### src/rtl/phy_mem_arb_pkg.sv
// Shared types and constants for the two-master physical memory arbiter.
// Latency: n/a (declarations only).
// Backpressure: n/a (declarations only).
package phy_mem_arb_pkg;

    typedef enum logic [1:0] {
        ST_IDLE     = 2'd0,
        ST_RD       = 2'd1,
        ST_WR_PULSE = 2'd2,
        ST_WR_WAIT  = 2'd3
    } state_t;

    localparam logic M0 = 1'b0;
    localparam logic M1 = 1'b1;

    localparam int RD_SETTLE_DEF  = 1;
    localparam int WR_TIMEOUT_DEF = 15;

    // Wide enough for both the read settle count (max 7) and the write timeout (max 15).
    localparam int CNT_W = 4;

endpackage

### src/rtl/phy_mem_arbiter_if.sv
// Bundles both master request/response channels and the memory controller port.
// Latency: n/a (wiring only).
// Backpressure: masters hold req/we/addr/wdata until their one-cycle ack.
interface phy_mem_arbiter_if;

    logic        m0_req;
    logic        m0_we;
    logic [31:0] m0_addr;
    logic [31:0] m0_wdata;
    logic [31:0] m0_rdata;
    logic        m0_ack;
    logic        m0_err;

    logic        m1_req;
    logic        m1_we;
    logic [31:0] m1_addr;
    logic [31:0] m1_wdata;
    logic [31:0] m1_rdata;
    logic        m1_ack;
    logic        m1_err;

    logic        mem_is_write;
    logic [31:0] mem_addr;
    logic [31:0] mem_data_in;
    logic [31:0] mem_data_out;
    logic        mem_busy;

    logic        grant_id;
    logic        arb_busy;

    // Environment side: the two masters plus the memory controller.
    modport master (
        output m0_req, m0_we, m0_addr, m0_wdata,
        output m1_req, m1_we, m1_addr, m1_wdata,
        output mem_data_out, mem_busy,
        input  m0_rdata, m0_ack, m0_err,
        input  m1_rdata, m1_ack, m1_err,
        input  mem_is_write, mem_addr, mem_data_in,
        input  grant_id, arb_busy
    );

    // Arbiter side.
    modport slave (
        input  m0_req, m0_we, m0_addr, m0_wdata,
        input  m1_req, m1_we, m1_addr, m1_wdata,
        input  mem_data_out, mem_busy,
        output m0_rdata, m0_ack, m0_err,
        output m1_rdata, m1_ack, m1_err,
        output mem_is_write, mem_addr, mem_data_in,
        output grant_id, arb_busy
    );

endinterface

### src/rtl/rr_arbiter2.sv
// Picks one of two masters, skipping any master masked out this cycle.
// Latency: combinational, zero cycles.
// Backpressure: none; the caller consumes the grant only when it can start a transaction.
module rr_arbiter2
    import phy_mem_arb_pkg::*;
#(
    parameter int FIXED_PRIO = 0
) (
    input  logic [1:0] req,
    input  logic [1:0] mask,
    input  logic       last_grant,
    output logic [1:0] grant
);

    logic [1:0] elig;

    assign elig = req & ~mask;

    // One-hot grant: a lone eligible master wins outright; a tie goes to master 0
    // under fixed priority, otherwise to whichever master was not served last.
    always_comb begin
        grant = elig;
        if (elig == 2'b11) begin
            if ((FIXED_PRIO != 0) || (last_grant == M1)) begin
                grant = 2'b01;
            end else begin
                grant = 2'b10;
            end
        end
    end

endmodule

### src/rtl/phy_mem_arbiter.sv
// Shares one physical memory controller port between two masters, one transaction at a time.
// Latency: read ack RD_SETTLE+1 cycles after accept; write ack >=4 cycles after accept, capped by WR_TIMEOUT.
// Backpressure: masters hold req until ack; mem_busy stretches writes, timeout acks with err=1.
module phy_mem_arbiter
    import phy_mem_arb_pkg::*;
#(
    parameter int RD_SETTLE  = RD_SETTLE_DEF,
    parameter int WR_TIMEOUT = WR_TIMEOUT_DEF,
    parameter int FIXED_PRIO = 0
) (
    input  logic             clk50M,
    input  logic             rst_n,
    phy_mem_arbiter_if.slave bus
);

    localparam logic [CNT_W-1:0] RD_LAST   = CNT_W'(RD_SETTLE);
    localparam logic [CNT_W-1:0] WR_LAST   = CNT_W'(WR_TIMEOUT);
    localparam logic [CNT_W-1:0] WR_FIRST2 = CNT_W'(2);

    state_t           state;
    logic [CNT_W-1:0] cnt;
    logic             last_grant;
    logic             grant_q;
    logic             mem_is_write_q;
    logic             arb_busy_q;
    logic [1:0]       ack_q;
    logic [1:0]       err_q;
    logic [31:0]      rdata0_q;
    logic [31:0]      rdata1_q;
    logic [31:0]      mem_addr_q;
    logic [31:0]      mem_data_q;

    logic [1:0]       req_vec;
    logic [1:0]       grant;
    logic             win_id;
    logic             win_we;
    logic [31:0]      win_addr;
    logic [31:0]      win_wdata;

    assign req_vec = {bus.m1_req, bus.m0_req};

    // A master being acked right now still shows its old req; masking it with the
    // registered ack keeps that stale request from being served twice.
    rr_arbiter2 #(
        .FIXED_PRIO (FIXED_PRIO)
    ) u_rr_arbiter2 (
        .req        (req_vec),
        .mask       (ack_q),
        .last_grant (last_grant),
        .grant      (grant)
    );

    assign win_id    = grant[M1];
    assign win_we    = win_id ? bus.m1_we    : bus.m0_we;
    assign win_addr  = win_id ? bus.m1_addr  : bus.m0_addr;
    assign win_wdata = win_id ? bus.m1_wdata : bus.m0_wdata;

    // Transaction sequencer: accept, run the read or write handshake, then ack the owner.
    always_ff @(posedge clk50M) begin
        if (!rst_n) begin
            state          <= ST_IDLE;
            cnt            <= '0;
            last_grant     <= M1;
            grant_q        <= M0;
            mem_is_write_q <= 1'b0;
            arb_busy_q     <= 1'b0;
            ack_q          <= 2'b00;
            err_q          <= 2'b00;
            rdata0_q       <= '0;
            rdata1_q       <= '0;
            mem_addr_q     <= '0;
            mem_data_q     <= '0;
        end else begin
            ack_q <= 2'b00;
            err_q <= 2'b00;
            case (state)
                ST_IDLE: begin
                    if (grant != 2'b00) begin
                        grant_q    <= win_id;
                        last_grant <= win_id;
                        mem_addr_q <= win_addr;
                        mem_data_q <= win_wdata;
                        arb_busy_q <= 1'b1;
                        cnt        <= CNT_W'(1);
                        if (win_we) begin
                            state          <= ST_WR_PULSE;
                            mem_is_write_q <= 1'b1;
                        end else begin
                            state <= ST_RD;
                        end
                    end
                end
                ST_RD: begin
                    if (cnt == RD_LAST) begin
                        if (grant_q == M1) begin
                            rdata1_q <= bus.mem_data_out;
                        end else begin
                            rdata0_q <= bus.mem_data_out;
                        end
                        ack_q[grant_q] <= 1'b1;
                        arb_busy_q     <= 1'b0;
                        state          <= ST_IDLE;
                    end else begin
                        cnt <= cnt + 1'b1;
                    end
                end
                ST_WR_PULSE: begin
                    mem_is_write_q <= 1'b0;
                    cnt            <= CNT_W'(1);
                    state          <= ST_WR_WAIT;
                end
                ST_WR_WAIT: begin
                    // The controller may not have raised busy yet in the first wait cycle,
                    // so idle-looking busy only counts from the second cycle on.
                    if ((cnt >= WR_FIRST2) && !bus.mem_busy) begin
                        ack_q[grant_q] <= 1'b1;
                        arb_busy_q     <= 1'b0;
                        state          <= ST_IDLE;
                    end else if (cnt == WR_LAST) begin
                        ack_q[grant_q] <= 1'b1;
                        err_q[grant_q] <= 1'b1;
                        arb_busy_q     <= 1'b0;
                        state          <= ST_IDLE;
                    end else begin
                        cnt <= cnt + 1'b1;
                    end
                end
                default: begin
                    state <= ST_IDLE;
                end
            endcase
        end
    end

    assign bus.m0_ack       = ack_q[0];
    assign bus.m1_ack       = ack_q[1];
    assign bus.m0_err       = err_q[0];
    assign bus.m1_err       = err_q[1];
    assign bus.m0_rdata     = rdata0_q;
    assign bus.m1_rdata     = rdata1_q;
    assign bus.mem_is_write = mem_is_write_q;
    assign bus.mem_addr     = mem_addr_q;
    assign bus.mem_data_in  = mem_data_q;
    assign bus.grant_id     = grant_q;
    assign bus.arb_busy     = arb_busy_q;

endmodule
### src/flat_wrapper.sv
// flat-port wrapper written by rule: the top's interface ports become plain ports
module phy_mem_arbiter_flat import phy_mem_arb_pkg::*;
#(
    parameter int RD_SETTLE  = RD_SETTLE_DEF,
    parameter int WR_TIMEOUT = WR_TIMEOUT_DEF,
    parameter int FIXED_PRIO = 0
)
  (clk50M, rst_n, bus_m0_req, bus_m0_we, bus_m0_addr, bus_m0_wdata, bus_m1_req, bus_m1_we, bus_m1_addr, bus_m1_wdata, bus_mem_data_out, bus_mem_busy, bus_m0_rdata, bus_m0_ack, bus_m0_err, bus_m1_rdata, bus_m1_ack, bus_m1_err, bus_mem_is_write, bus_mem_addr, bus_mem_data_in, bus_grant_id, bus_arb_busy);
  phy_mem_arbiter_if bus_i ();
  input  logic clk50M;
  input  logic rst_n;
  input wire logic [$bits(bus_i.m0_req)-1:0] bus_m0_req;
  input wire logic [$bits(bus_i.m0_we)-1:0] bus_m0_we;
  input wire logic [$bits(bus_i.m0_addr)-1:0] bus_m0_addr;
  input wire logic [$bits(bus_i.m0_wdata)-1:0] bus_m0_wdata;
  input wire logic [$bits(bus_i.m1_req)-1:0] bus_m1_req;
  input wire logic [$bits(bus_i.m1_we)-1:0] bus_m1_we;
  input wire logic [$bits(bus_i.m1_addr)-1:0] bus_m1_addr;
  input wire logic [$bits(bus_i.m1_wdata)-1:0] bus_m1_wdata;
  input wire logic [$bits(bus_i.mem_data_out)-1:0] bus_mem_data_out;
  input wire logic [$bits(bus_i.mem_busy)-1:0] bus_mem_busy;
  output wire logic [$bits(bus_i.m0_rdata)-1:0] bus_m0_rdata;
  output wire logic [$bits(bus_i.m0_ack)-1:0] bus_m0_ack;
  output wire logic [$bits(bus_i.m0_err)-1:0] bus_m0_err;
  output wire logic [$bits(bus_i.m1_rdata)-1:0] bus_m1_rdata;
  output wire logic [$bits(bus_i.m1_ack)-1:0] bus_m1_ack;
  output wire logic [$bits(bus_i.m1_err)-1:0] bus_m1_err;
  output wire logic [$bits(bus_i.mem_is_write)-1:0] bus_mem_is_write;
  output wire logic [$bits(bus_i.mem_addr)-1:0] bus_mem_addr;
  output wire logic [$bits(bus_i.mem_data_in)-1:0] bus_mem_data_in;
  output wire logic [$bits(bus_i.grant_id)-1:0] bus_grant_id;
  output wire logic [$bits(bus_i.arb_busy)-1:0] bus_arb_busy;
  assign bus_i.m0_req = bus_m0_req;
  assign bus_i.m0_we = bus_m0_we;
  assign bus_i.m0_addr = bus_m0_addr;
  assign bus_i.m0_wdata = bus_m0_wdata;
  assign bus_i.m1_req = bus_m1_req;
  assign bus_i.m1_we = bus_m1_we;
  assign bus_i.m1_addr = bus_m1_addr;
  assign bus_i.m1_wdata = bus_m1_wdata;
  assign bus_i.mem_data_out = bus_mem_data_out;
  assign bus_i.mem_busy = bus_mem_busy;
  assign bus_m0_rdata = bus_i.m0_rdata;
  assign bus_m0_ack = bus_i.m0_ack;
  assign bus_m0_err = bus_i.m0_err;
  assign bus_m1_rdata = bus_i.m1_rdata;
  assign bus_m1_ack = bus_i.m1_ack;
  assign bus_m1_err = bus_i.m1_err;
  assign bus_mem_is_write = bus_i.mem_is_write;
  assign bus_mem_addr = bus_i.mem_addr;
  assign bus_mem_data_in = bus_i.mem_data_in;
  assign bus_grant_id = bus_i.grant_id;
  assign bus_arb_busy = bus_i.arb_busy;
  phy_mem_arbiter #(.RD_SETTLE(RD_SETTLE), .WR_TIMEOUT(WR_TIMEOUT), .FIXED_PRIO(FIXED_PRIO)) u_core (.clk50M(clk50M), .rst_n(rst_n), .bus(bus_i));
endmodule
### config.mk
export PLATFORM = ihp-sg13g2
export DESIGN_NAME = phy_mem_arbiter_flat
export DESIGN_NICKNAME = d
export VERILOG_FILES = /design/src/rtl/phy_mem_arb_pkg.sv /design/src/rtl/phy_mem_arbiter_if.sv /design/src/rtl/rr_arbiter2.sv /design/src/rtl/phy_mem_arbiter.sv /design/src/flat_wrapper.sv
export SDC_FILE = /design/constraint.sdc
export NUM_CORES = 1
export LEC_CHECK = 0
export BUFFER_PORTS_ARGS = -buffer_cell sg13g2_buf_1
export CAP_MARGIN = 15
export CELL_PAD_IN_SITES_DETAIL_PLACEMENT = 0
export CELL_PAD_IN_SITES_GLOBAL_PLACEMENT = 1
export CORE_MARGIN = 20
export CORE_UTILIZATION = 30
export DETAILED_ROUTE_END_ITERATION = 16
export PLACE_DENSITY = 0.68
export SYNTH_ARGS = -nofsm -noshare
export SYNTH_HDL_FRONTEND = slang
export SYNTH_SLANG_ARGS = --single-unit
### constraint.sdc
create_clock -name clk50M -period 2.1 [get_ports clk50M]
set_clock_uncertainty 0.2 [all_clocks]
set_input_delay 0.42 -clock clk50M [delete_from_list [all_inputs] [get_ports clk50M]]
set_output_delay 0.42 -clock clk50M [all_outputs]
set_load 0.005 [all_outputs]
==> Yosys cells after proc, flatten, opt, wreduce, memory -nomap -nowiden <==
Cells that the tools add are included.
{ "totals": {"reg_bits": 142, "inputBits": 167, "elab_cells": 79} }
{ "classes": {"n_mux": 30, "order_cmp": 3, "addsub": 1, "bitwise": 5, "eq_ne": 13, "reduce_logical": 15} }
{ "ops": {"columns": ["operator", "count"], "rows": [
  ["32-bit 2-to-1 mux", 2],
  ["2-bit 2-to-1 mux", 10],
  ["4-bit 2-to-1 mux", 4],
  ["4-bit case mux with 4 select lines", 1],
  ["3-bit AND reduction", 4],
  ["1-bit 2-to-1 mux", 8],
  ["2-bit case mux with 4 select lines", 1],
  ["4-bit AND reduction", 2],
  ["2-bit equality test (second input constant)", 3],
  ["2-bit by 1-bit inequality test with 1-bit output (second input constant)", 3],
  ["2-bit inequality test (second input constant)", 3],
  ["4-bit by 1-bit adder with 4-bit output (second input constant)", 1],
  ["4-bit by 1-bit equality test with 1-bit output (second input constant)", 1],
  ["4-bit equality test (second input constant)", 1],
  ["4-bit by 2-bit >= comparator with 1-bit output (second input constant)", 1],
  ["2-bit case mux with 2 select lines", 1],
  ["2-bit nonzero test", 2],
  ["3-bit by 1-bit inequality test with 1-bit output (second input constant)", 1],
  ["1-bit inverter", 3],
  ["1-bit case mux with 3 select lines", 1],
  ["3-bit nonzero test", 1],
  ["3-bit OR reduction", 1],
  ["2-bit bitwise AND", 1],
  ["2-bit by 1-bit equality test with 1-bit output (second input constant)", 1],
  ["9 further kinds", 10]
]} }

==> Depth between registers and ports, before layout <==
Gate-level depths: netlist (run 1).
{ "depth": {"depth_word": 8, "ltp_mapped": 8, "ltp_nobuf": 5} }

==> Modules after synthesis <==
A second synthesis (run 1) with hierarchy kept.
{ "unflattened": {"hier_cells": 801, "hier_area_um2": 13845.6} }
{ "modules_own_cells": {"columns": ["module", "area_per_inst_um2", "n_inst", "seq_area_each_um2", "cells_per_inst"], "rows": [
  ["phy_mem_arbiter", 13787.6, 1, 6956.4, 795],
  ["rr_arbiter2", 58.1, 1, 0.0, 6]
]} }

==> Worst setup path before layout (run 1) <==
Ideal clock, no wire load.
{ "synth_path": {"path_type": "input to register", "from": "in bus_m0_req", "to": "reg u_core.mem_addr_q[10] (netlist: u_core.bus.mem_addr[10])", "setup_time_ns": 0.124, "arrival_ns": 1.121, "path_buffers": 3, "required_ns": 1.776, "cell_stages": 8, "setup_slack_ns": 0.655, "path_cell_list": "nor2b_1 > a21oi_1 > buf_1 > buf_2 > buf_1 > nor2b_1 > a21oi_1 > a21oi_1"} }
{ "synth_between": {"elab_chain_cells": 5, "word_cells_on_any_way": 6, "classes_between": "1 x eq/ne; 2 x mux; 1 x bitwise; 2 x reduce/logical"} }
{ "synth_lines": {"columns": ["element", "line_no", "text"], "rows": [
  ["from (decl)", "flat_wrapper.sv:12", "input wire logic [$bits(bus_i.m0_req)-1:0] bus_m0_req;"],
  ["2-bit bitwise AND (*)", "rr_arbiter2.sv:17", "assign elig = req & ~mask;"],
  ["2-bit equality test", "rr_arbiter2.sv:23", "if (elig == 2'b11) begin"],
  ["2-bit 2-to-1 mux (*)", "rr_arbiter2.sv:23", null],
  ["2-bit nonzero test", "phy_mem_arbiter.sv:78", "if (grant != 2'b00) begin"],
  ["2-bit AND reduction (no line)", null, null],
  ["to (signal assigned)", "phy_mem_arbiter.sv:81", "mem_addr_q <= win_addr;"],
  ["to (decl)", "phy_mem_arbiter.sv:30", "logic [31:0] mem_addr_q;"]
]} }
Every way passes the cells marked *; elsewhere a longest branch is shown, timed or not.
A chain may end at the register's enable or synchronous reset.

==> Worst setup path after layout (run 1) <==
{ "layout_path": {"from": "reg u_core.cnt[2]", "to": "reg u_core.rdata0_q[27] (netlist: u_core.bus.m0_rdata[27])"} }
{ "layout_between": {"elab_chain_cells": 2} }
{ "layout_lines": {"columns": ["element", "line_no", "text"], "rows": [
  ["from (decl)", "phy_mem_arbiter.sv:21", "logic [CNT_W-1:0] cnt;"],
  ["from (signal assigned)", "phy_mem_arbiter.sv:104", "cnt <= cnt + 1'b1;"],
  ["from (signal assigned)", "phy_mem_arbiter.sv:125", "cnt <= cnt + 1'b1;"],
  ["4-bit by 1-bit equality test with 1-bit output", "phy_mem_arbiter.sv:94", "if (cnt == RD_LAST) begin"],
  ["3-bit AND reduction (no line)", null, null],
  ["to (signal assigned)", "phy_mem_arbiter.sv:98", "rdata0_q <= bus.mem_data_out;"],
  ["to (decl)", "phy_mem_arbiter.sv:28", "logic [31:0] rdata0_q;"]
]} }
No other way between the ends.

==> results of run 1 <==
==> placed cells by master, fill, tap and decap left out <==
cell type        n
a21o_1           2
a21oi_1        144
a21oi_2         24
a221oi_1         1
a22oi_1          1
and2_1          34
buf_1          387
buf_16          16
buf_2            9
buf_8           37
dfrbpq_1       142
dlygate4sd3_1    1
inv_1           19
mux2_1          36
nand2_1          6
nand2_2         30
nand2b_1         2
nand3_1          4
nand4_1          3
nor2_1          12
nor2_2           1
nor2b_1         70
nor3_1           6
nor4_1           2
nor4_2           1
o21ai_1        101
or2_1            1
or4_1            1
tiehi          142
==> logic make-up (layout without fill, tap and decap cells) <==
| family | count (synthesis) | in the layout | share of synthesized area, % |
|---|---|---|---|
| and+or+nand+nor | 173 | 173 | 13.0 |
| buffers and inverters | 72 | 469 | 5.11 |
| AOI/OAI and AO/OA | 273 | 273 | 21.0 |
| DFF | 142 | 142 | 55.7 |
| muxes | 36 | 36 | 5.23 |
| other | 1 | 142 | 0.0581 |
==> layout make-up <==
cell class / count / area [µm²]
Clock buffer: 49 / 1500
Sequential cell: 142 / 6960
Inverter: 5 / 27.2
Timing Repair Buffer: 401 / 3000
Tie cell: 142 / 1030
Fill cell: 2550 / 23300
Clock inverter: 14 / 76.2
Multi-Input combinational cell: 482 / 4900
==> flip-flops by register name (all words and copies together) (netlist names) <==
signal	flops
u_core.ack_q	2
u_core.bus.arb_busy	1
u_core.bus.grant_id	1
u_core.bus.m0_rdata	32
u_core.bus.m1_rdata	32
u_core.bus.mem_addr	32
u_core.bus.mem_data_in	32
u_core.bus.mem_is_write	1
u_core.cnt	4
u_core.err_q	2
u_core.last_grant	1
u_core.state	2
==> through the flow <==
step	utilization, %	power, mW	instances
detailed placement	39.0	4.95	1171
finish	42.9	8.19	1235
floorplan	-	4.53	838
global route	42.9	8.52	1235
global placement	39.0	4.95	1171
CTS	42.9	8.26	1234
==> report_power, final <==
part           switching (mW)  internal (mW)  total, mW
logic                   0.508          0.341      0.849
registers              0.0901           3.98       4.07
clock network           0.994           2.28       3.27
==> critical path: cells and delay by family, from the launching register on <==
kind                   cells  cell delay (ns)
AND/OR/NAND/NOR            4             0.82
flip-flops                 1             0.25
AO/OA/AOI/OAI              1             0.06
buffers and inverters      1             0.27
==> metal layers <==
layer | track usage (%) | vias up
Metal1 | - | 3446
Metal2 | 19.0 | 2887
Metal3 | 12.0 | 86
Metal4 | 0.0740 | 0
Metal5 | 0 | -
==> path summary, 6_finish.rpt <==
kind / startpoint / end / slack, ns
worst max-delay path: u_core.cnt[2] / u_core.bus.m0_rdata[27] / 0.37
worst min-delay path: bus_mem_data_out[13] / u_core.bus.m0_rdata[13] / 0.04
worst max register to register: u_core.cnt[2] / u_core.bus.m0_rdata[27] / 0.37
worst min register to register: u_core.bus.m0_rdata[15] / u_core.bus.m0_rdata[15] / 0.11
==> metrics.md, run 1 <==
| Metric | Value |
|---|---|
| Status | `complete, but fails checks` |
| Failing checks | `fanout limit` |
| CTS hold repair buffers | `0` |
| Number of global-route vias before repair | `6812` |
| Setup tns final | `0 ns` |
| Wire per inst | `about 28 µm` |
| Num Clock Sinks | `roughly 140` |
| # nets final | `roughly 1.4k` |
| Post-Place Setup Slack | `around 0.30 ns` |
| I/O pin total | `302` |
| Final setup violating endpoints | `0` |
| Post-detail-place hpwl | `28200 µm` |
| Fin crit share | `around 82%` |
| Via-to-Cell Ratio | `just over 5` |
| Ys flop type | `dfrbpq_1` |
| Post-CTS Setup Bufs | `0` |
| Finished Cell Area | `17500 µm²` |
| CTS Buffer Depth | `3` |
| Initial drt markers | `approximately 210` |
| Max-fanout violation count | `1` |
| Area grow syn2layout | `40.0%` |
| Number of H-tree levels | `5` |
| Startpoint types | `register` |
| Placed Area | `approximately 16000 µm²` |
| Worst vdd ir | `between 0.004 and 0.005 V` |
| Commonest cells post-synth | `144 x a21oi_1, 142 x dfrbpq_1, 101 x o21ai_1` |
| Final hold vios | `0` |
| WL Metal2 | `18000 µm` |
| Die area | `between 50000 and 60000 µm²` |
| Metal4 WL | `978 µm` |
| Worst-path fanout max | `8` |
| Final WL | `about 34000 µm` |
| Antenna violations before repair | `0` |
| Worst skew pair latency | `around 0.37 ns` |
| Worst hold path class | `input pin to register` |
| Port Buffers | `301` |
| Post-Syn Area per Cell | `17.9 µm²` |
| Largest net degree at the start of global routing | `17` |
| CP Class | `register to register` |
| CP Capture Type | `register` |
| Fmax | `578 MHz` |
| Die W | `244 µm` |
| Worst Tran Pin Value | `roughly 0.42 ns` |
| Pre-Repair DR Iteration Count | `4` |
| CTS tree | `built` |
| Post-route ant nets | `0` |
| Number of synthesized register bits | `142` |
| Final WS setup | `0.371 ns` |
| Die height | `roughly 240 µm` |
| RSZ-0062 raised after global routing | `false` |
| Pins over their slew limit | `0` |
| Area of the mapped netlist | `around 12000 µm²` |
| Well Taps | `0` |
| Share of cells above drive strength 1 | `under 10%` |
| Hold Path Stages | `3` |
| Sequential share of the synthesized area | `55.7%` |
| Crit path time final | `about 1.7 ns` |
| Clock root cell | `buf_8` |
| # diodes | `0` |
| Max Cap Viol | `0` |
| Crit-path cells | `nor4_2, nand3_1, nor2_2, buf_1, nand2_2, a21oi_2` |
| Critical path required time | `~2.1 ns` |
| Most common cell in the synthesized netlist | `a21oi_1` |
| CTS resizes | `0` |
| Gpl congestion | `around 0.59` |
| DR vias | `between 6k and 7k` |
| Synth area leader | `dfrbpq_1` |
| Metal3 wire len | `15000 µm` |
| Critical Path AT | `1.77 ns` |
| Clk slew on worst S/H paths | `about 0.030 ns` |
| Distinct cells, synth | `28` |
| Crit-path slowest cell | `buf_1` |
| Core Area | `~41000 µm²` |
| Reg2Reg Depth | `6` |
| Leakage | `1540 nW` |
| Main area contributors after synthesis | `dfrbpq_1 56%, a21oi_1 10%, o21ai_1 7.3%` |
| Global route overflow | `0` |
| WHS | `approximately 0.036 ns` |
| Initial Utilization | `between 30 and 40%` |
| Worst path max stage delay | `0.27 ns` |
| Highest Signal Layer | `Metal4` |
| Number of remaining DRC errors | `0` |
| Worst slew margin | `between 80% and 90%` |
| GRT Total Usage | `under 10%` |
| Post-synth top area share | `55.7%` |
| Number of synthesis warnings | `1` |
| Cell Rows | `53` |
| First-pass GRT wire length | `approximately 50000 µm` |
| Syn Inst Count | `roughly 700` |
| CTS buffer count | `a little under 50` |
| Cell Pwr Density | `~470 nW/µm²` |
(Power assumes the default switching activity.)
==> run 2, diff against run 1 <==
Clock period 2.1 ns to 1.8 ns, I/O delays scaled along.
==> metrics.md, run 2 (synthesis results as in run 1) <==
| Metric | Value |
|---|---|
| Status | `complete, but fails checks` |
| Failing checks | `fanout limit` |
| Gpl congestion | `0.603` |
| Number of H-tree levels | `5` |
| Startpoint types | `register` |
| Num Clock Sinks | `142` |
| CTS resizes | `0` |
| # nets final | `roughly 1.5k` |
| # diodes | `0` |
| Initial drt markers | `274` |
| Filler-free cell count of the finished design | `~1.3k` |
| CP Class | `register to register` |
| Antenna violations before repair | `0` |
| Worst-path fanout max | `8` |
| Most frequent cells in the layout | `377 x buf_1, 144 x a21oi_1, 142 x dfrbpq_1, 142 x tiehi, 101 x o21ai_1` |
| Via-to-Cell Ratio | `about 5` |
| Finished Cell Area | `between 15000 and 20000 µm²` |
| Number of global-route vias before repair | `between 7k and 8k` |
| Number of remaining DRC errors | `0` |
| CTS tree | `built` |
| Pins over their slew limit | `0` |
| Clk slew on worst S/H paths | `about 0.030 ns` |
| DR vias | `6564` |
| Post-detail-place hpwl | `~28000 µm` |
| Largest net degree at the start of global routing | `17` |
| Post-CTS Setup Bufs | `0` |
| Worst Tran Pin Value | `roughly 0.35 ns` |
| Clock root cell | `buf_8` |
| Cell Rows | `53` |
| I/O pin total | `between 300 and 400` |
| Area grow syn2layout | `49.3%` |
| Worst vdd ir | `0.00558 V` |
| Final hold vios | `0` |
| Placed Area | `roughly 16000 µm²` |
| Well Taps | `0` |
| RSZ-0062 raised after global routing | `false` |
| Worst r2r src | `u_core.cnt[2]` |
| WL Metal2 | `approximately 19000 µm` |
| Metal4 WL | `793 µm` |
| Metal3 wire len | `around 15000 µm` |
| Max-fanout violation count | `1` |
| Share of cells above drive strength 1 | `approximately a tenth` |
| CTS Buffer Depth | `3` |
| Initial Utilization | `between 30% and 40%` |
| First-pass GRT wire length | `51600 µm` |
| Critical Path AT | `approximately 1.7 ns` |
| Cell Pwr Density | `518 nW/µm²` |
| Post-layout util | `a little under half` |
| Worst slew margin | `between 80% and 90%` |
| GRT Total Usage | `between 7 and 8%` |
| Critical path required time | `between 1.5 and 2 ns` |
| Crit path time final | `around 1.6 ns` |
| Global route overflow | `0` |
| Worst skew pair latency | `around 0.37 ns` |
| Wire per inst | `~27 µm` |
| Final setup violating endpoints | `0` |
| Core Area | `40800 µm²` |
| Die height | `approximately 240 µm` |
| DP Cell Count | `roughly 1.2k` |
| Pre-Repair DR Iteration Count | `4` |
| Leakage | `1500 nW` |
| Port Buffers | `301` |
| Commonest non-fill, non-tap cell in the layout | `buf_1` |
| Die W | `244 µm` |
| CP Capture Type | `register` |
| Reg2Reg Depth | `6` |
| Reg2reg setup slack | `between 0.15 and 0.2 ns` |
| Hold path start | `bus_m1_addr[21]` |
| Hold Path End | `u_core.bus.mem_addr[21]` |
| Filler cell count | `2480` |
| CTS buffer count | `49` |
| Post-route ant nets | `0` |
| Hold Path Stages | `3` |
| Worst hold path class | `input pin to register` |
| Fmax | `607 MHz` |
| Die area | `about 60000 µm²` |
| RR Endpoint | `u_core.bus.m0_rdata[21]` |
| Setup tns final | `0 ns` |
| Max Cap Viol | `0` |
| Fin crit share | `about nine tenths` |
| Final WL | `approximately 35000 µm` |
## run 2: changes by cell type in the layout (fill, tap and decap cells not counted)
cell	change
buf_1	-10
buf_2	+6
buf_4	+10
buf_8	+1
dlygate4sd3_1	+62
## run 2: repair_timing
item	CTS	global route
hold buffers	63	0
endpoints found under the setup margin	0	2
hold endpoints to repair	63	0
## run 2: worst max path at each step
stage	start	to	slack, ns	depth (start not counted)
5_1_grt	u_core.cnt[2]	u_core.bus.m0_rdata[29]	0.005	6
6_report	u_core.cnt[2]	u_core.bus.m0_rdata[21]	0.15	6
3_3_place_gp	bus_m0_req	u_core.bus.mem_addr[12]	0.18	9
4_1_cts	u_core.cnt[2]	u_core.bus.m0_rdata[21]	0.15	6
2_1_floorplan	bus_m0_req	u_core.bus.mem_addr[10]	0.42	8
3_5_place_dp	bus_m0_req	u_core.bus.mem_data_in[13]	0.15	9
## run 2: cell type report
class,count,area [µm²],share of cell area [%]
Inverter,5,27.2,0.146
Clock inverter,14,76.2,0.409
Multi-Input combinational cell,482,4900,26.2
Sequential cell,142,6960,37.3
Timing Repair Buffer,470,4160,22.3
Tie cell,142,1030,5.52
Clock buffer,49,1500,8.06
## run 2: worst max-delay path, cell delays in order (launching register included)
cell and delay, ns:
dfrbpq_1 0.24, nor4_2 0.23, nand3_1 0.23, buf_1 0.21, buf_1 0.18, o21ai_1 0.15, a21oi_2 0.09
## run 2: report_power, final
part | switching (mW) | total, mW | internal (mW)
Sequential | 0.0992 | 4.74 | 4.64
Combinational | 0.606 | 1.10 | 0.491
Clock | 1.17 | 3.82 | 2.66
Total | 1.87 | 9.66 | 7.79
## run 2: per-layer routing
metal | vias to the layer above | share of wire [%] | track usage (%)
Metal3 | 64 | 43 | 11.9
Metal4 | 0 | 2.3 | 0
Metal1 | 3586 | - | -
Metal5 | - | 0 | 0
Metal2 | 2914 | 55 | 20.1
## run 2: per-stage QoR
stage               hold slack [ns]  total power, mW  setup WS [ns]
floorplan                    0.0901             5.29          0.415
global placement             0.0925             5.80          0.182
detailed placement           0.0971             5.80          0.154
CTS                        0.000620             9.75          0.153
global route                0.00299             10.0        0.00514
finish                       0.0181             9.66          0.151
==> run 3, diff against run 2 <==
Settings changed: ABC_AREA set to 1, PLACE_DENSITY 0.68 to 0.69.
==> metrics.md, run 3 <==
| Metric | Value |
|---|---|
| Status | `complete, but fails checks` |
| Failing checks | `fanout limit` |
| Core Area | `around 40000 µm²` |
| Number of synthesized register bits | `142` |
| Metal4 Track Usage GR | `less than 1%` |
| Wire per inst | `25.9 µm` |
| Largest net degree at the start of global routing | `17` |
| Filler cell count | `roughly 2.3k` |
| Initial Utilization | `between 30% and 40%` |
| Crit-path most repeated cell | `o21ai_1` |
| Worst vdd ir | `approximately 0.0070 V` |
| Critical path required time | `1.84 ns` |
| Syn Inst Count | `730` |
| Final setup violating endpoints | `0` |
| Global route overflow | `0` |
| Number of H-tree levels | `5` |
| Final WL | `~37000 µm` |
| Antenna violations before repair | `0` |
| RSZ-0062 raised after global routing | `false` |
| I/O pin total | `between 300 and 400` |
| Cell Pwr Density | `606 nW/µm²` |
| Num Clock Sinks | `approximately 140` |
| Reg2Reg Depth | `8` |
| Max Cap Viol | `0` |
| CTS buffer count | `49` |
| Initial drt markers | `approximately 320` |
| First-pass GRT wire length | `54700 µm` |
| CTS Buffer Depth | `3` |
| Main area contributors after synthesis | `dfrbpq_1 58%, a21oi_1 15%, o21ai_1 9.8%` |
| Pre-Repair DR Iteration Count | `4` |
| Register area | `roughly 7000 µm²` |
| Worst path max stage delay | `around 0.38 ns` |
| Fin crit share | `94.4%` |
| Most frequent cells in the layout | `373 x buf_1, 201 x a21oi_1, 142 x tiehi` |
| CP Class | `register to register` |
| Number of synthesis warnings | `1` |
| Worst skew pair latency | `around 0.37 ns` |
| Worst-path fanout max | `8` |
| Worst Tran Pin Value | `about 0.22 ns` |
| WHS | `about 0.0099 ns` |
| Fmax | `around 600 MHz` |
| Number of remaining DRC errors | `0` |
| Area of the multi-input gates | `a little under 4000 µm²` |
| Post-route ant nets | `0` |
| Placed Area | `15400 µm²` |
| CTS tree | `built` |
| Most common cell in the synthesized netlist | `a21oi_1` |
| Post-detail-place hpwl | `a little under 30000 µm` |
| Port Buffers | `between 300 and 400` |
| Worst r2r src | `u_core.state[0]` |
| Worst hold path class | `input pin to register` |
| Max-fanout violation count | `1` |
| DR vias | `about 7.1k` |
| Filler-free cell count of the finished design | `around 1.4k` |
| Sequential share of the synthesized area | `between 50% and 60%` |
| Number of global-route vias before repair | `7691` |
| Distinct cells, synth | `24` |
| Global Route Metal2 Usage | `between 10% and 20%` |
| Crit path time final | `between 1.5 and 2 ns` |
| Area grow syn2layout | `60.1%` |
| Commonest non-fill, non-tap cell in the layout | `buf_1` |
| Hold path start | `bus_m0_addr[8]` |
| Clk slew on worst S/H paths | `about 0.030 ns` |
| Gpl congestion | `around 0.63` |
| Pins over their slew limit | `0` |
| Post-synth top area share | `a little under 60%` |
| GRT Metal3 Usage | `between 10 and 15%` |
| # diodes | `0` |
| Share of cells above drive strength 1 | `roughly 6.7%` |
| Cell Rows | `52` |
| DP Cell Count | `approximately 1.2k` |
| Crit-path cells | `nor2_2, o21ai_1, inv_2, buf_8, buf_4, o21ai_1, a21oi_1, dlygate4sd3_1` |
| Clock root cell | `buf_8` |
| Crit-path slowest cell | `dlygate4sd3_1` |
| Layer carrying the most global-route usage | `Metal2` |
| Final hold vios | `0` |
| CP Capture Type | `register` |
| Die height | `240 µm` |
| Die W | `roughly 240 µm` |
| GRT Total Usage | `approximately 8.3%` |
| Die area | `57700 µm²` |
| Post-Syn Area per Cell | `between 15 and 20 µm²` |
| Finished Cell Area | `19200 µm²` |
| Commonest cells post-synth | `201 x a21oi_1, 142 x dfrbpq_1, 130 x o21ai_1` |
| Critical Path AT | `~1.7 ns` |
| Ys flop type | `dfrbpq_1` |
| Leakage | `roughly 1400 nW` |
| Area of the mapped netlist | `approximately 12000 µm²` |
| # nets final | `approximately 1.6k` |
| Via-to-Cell Ratio | `around 5.0` |
| Synth area leader | `dfrbpq_1` |
| Setup tns final | `0 ns` |
| Worst slew margin | `~91%` |
| Critical path origin | `u_core.state[0]` |
| Startpoint types | `register` |
| Well Taps | `0` |
| Hold Path Stages | `3` |
[run 3: cell count changes after synthesis, moves of 33 or more]
cell / before / now
a21oi_1: 144 / 201
and2_1: 34 / 1
inv_1: 5 / 72
nor2b_1: 70 / 3
mux2_1: 36 / 0
nand2_1: 6 / 82
[run 3: critical path, delay by kind of cell (launching register included)]
family	cells	cell delay [ns]
AOI/OAI and AO/OA	3	0.28
buffers and inverters	4	0.75
DFF	1	0.22
and+or+nand+nor	1	0.12
[run 3: what timing repair did]
| item | 4_1_cts | 5_1_grt |
|---|---|---|
| hold endpoints to repair | 98 | 4 |
| resized for setup | 0 | 15 |
| hold buffers | 131 | 3 |
| setup buffers | 0 | 5 |
| endpoints found under the setup margin | 0 | 22 |
[run 3: area by class of cell]
cell class                      count  share of cell area (%)
Timing Repair Buffer              539                    27.4
Multi-Input combinational cell    453                    20.7
Clock inverter                     14                   0.396
Clock buffer                       49                    7.82
Inverter                           75                    2.15
Tie cell                          142                    5.36
Sequential cell                   142                    36.2
[run 3: power by group]
group | internal (mW) | switching, mW
sequential | 5.22 | 0.261
combinational | 1.07 | 1.28
clock | 2.66 | 1.17
[run 3: final timing paths]
check | end | slack, ns
worst max-delay path | u_core.bus.mem_addr[20] | 0.10
worst min-delay path | u_core.bus.mem_addr[8] | 0.01
worst max register to register | u_core.bus.mem_addr[20] | 0.10
worst min register to register | u_core.bus.m0_rdata[6] | 0.08
[run 3: cell families after synthesis]
family	Yosys count	synth area share [%]
AND/OR/NAND/NOR	119	7.79
other	1	0.0604
buffers and inverters	134	8.98
flip-flops	142	57.9
AO/OA/AOI/OAI	334	25.3
[run 3: stage by stage]
stage	setup WS (ns)	utilization, %	power, mW
after floorplan	0.474	-	6.52
after global placement	0.123	39.2	7.47
after detailed placement	0.108	39.2	7.47
after CTS	0.0183	48.7	11.7
after global routing	0.0000786	49.0	12.2
final	0.100	49.0	11.7
[run 3: metal layers]
layer,vias to the layer above,wire (µm)
Metal1,3774,-
Metal2,3231,18000
Metal3,94,18100
Metal4,0,442
Metal5,-,0
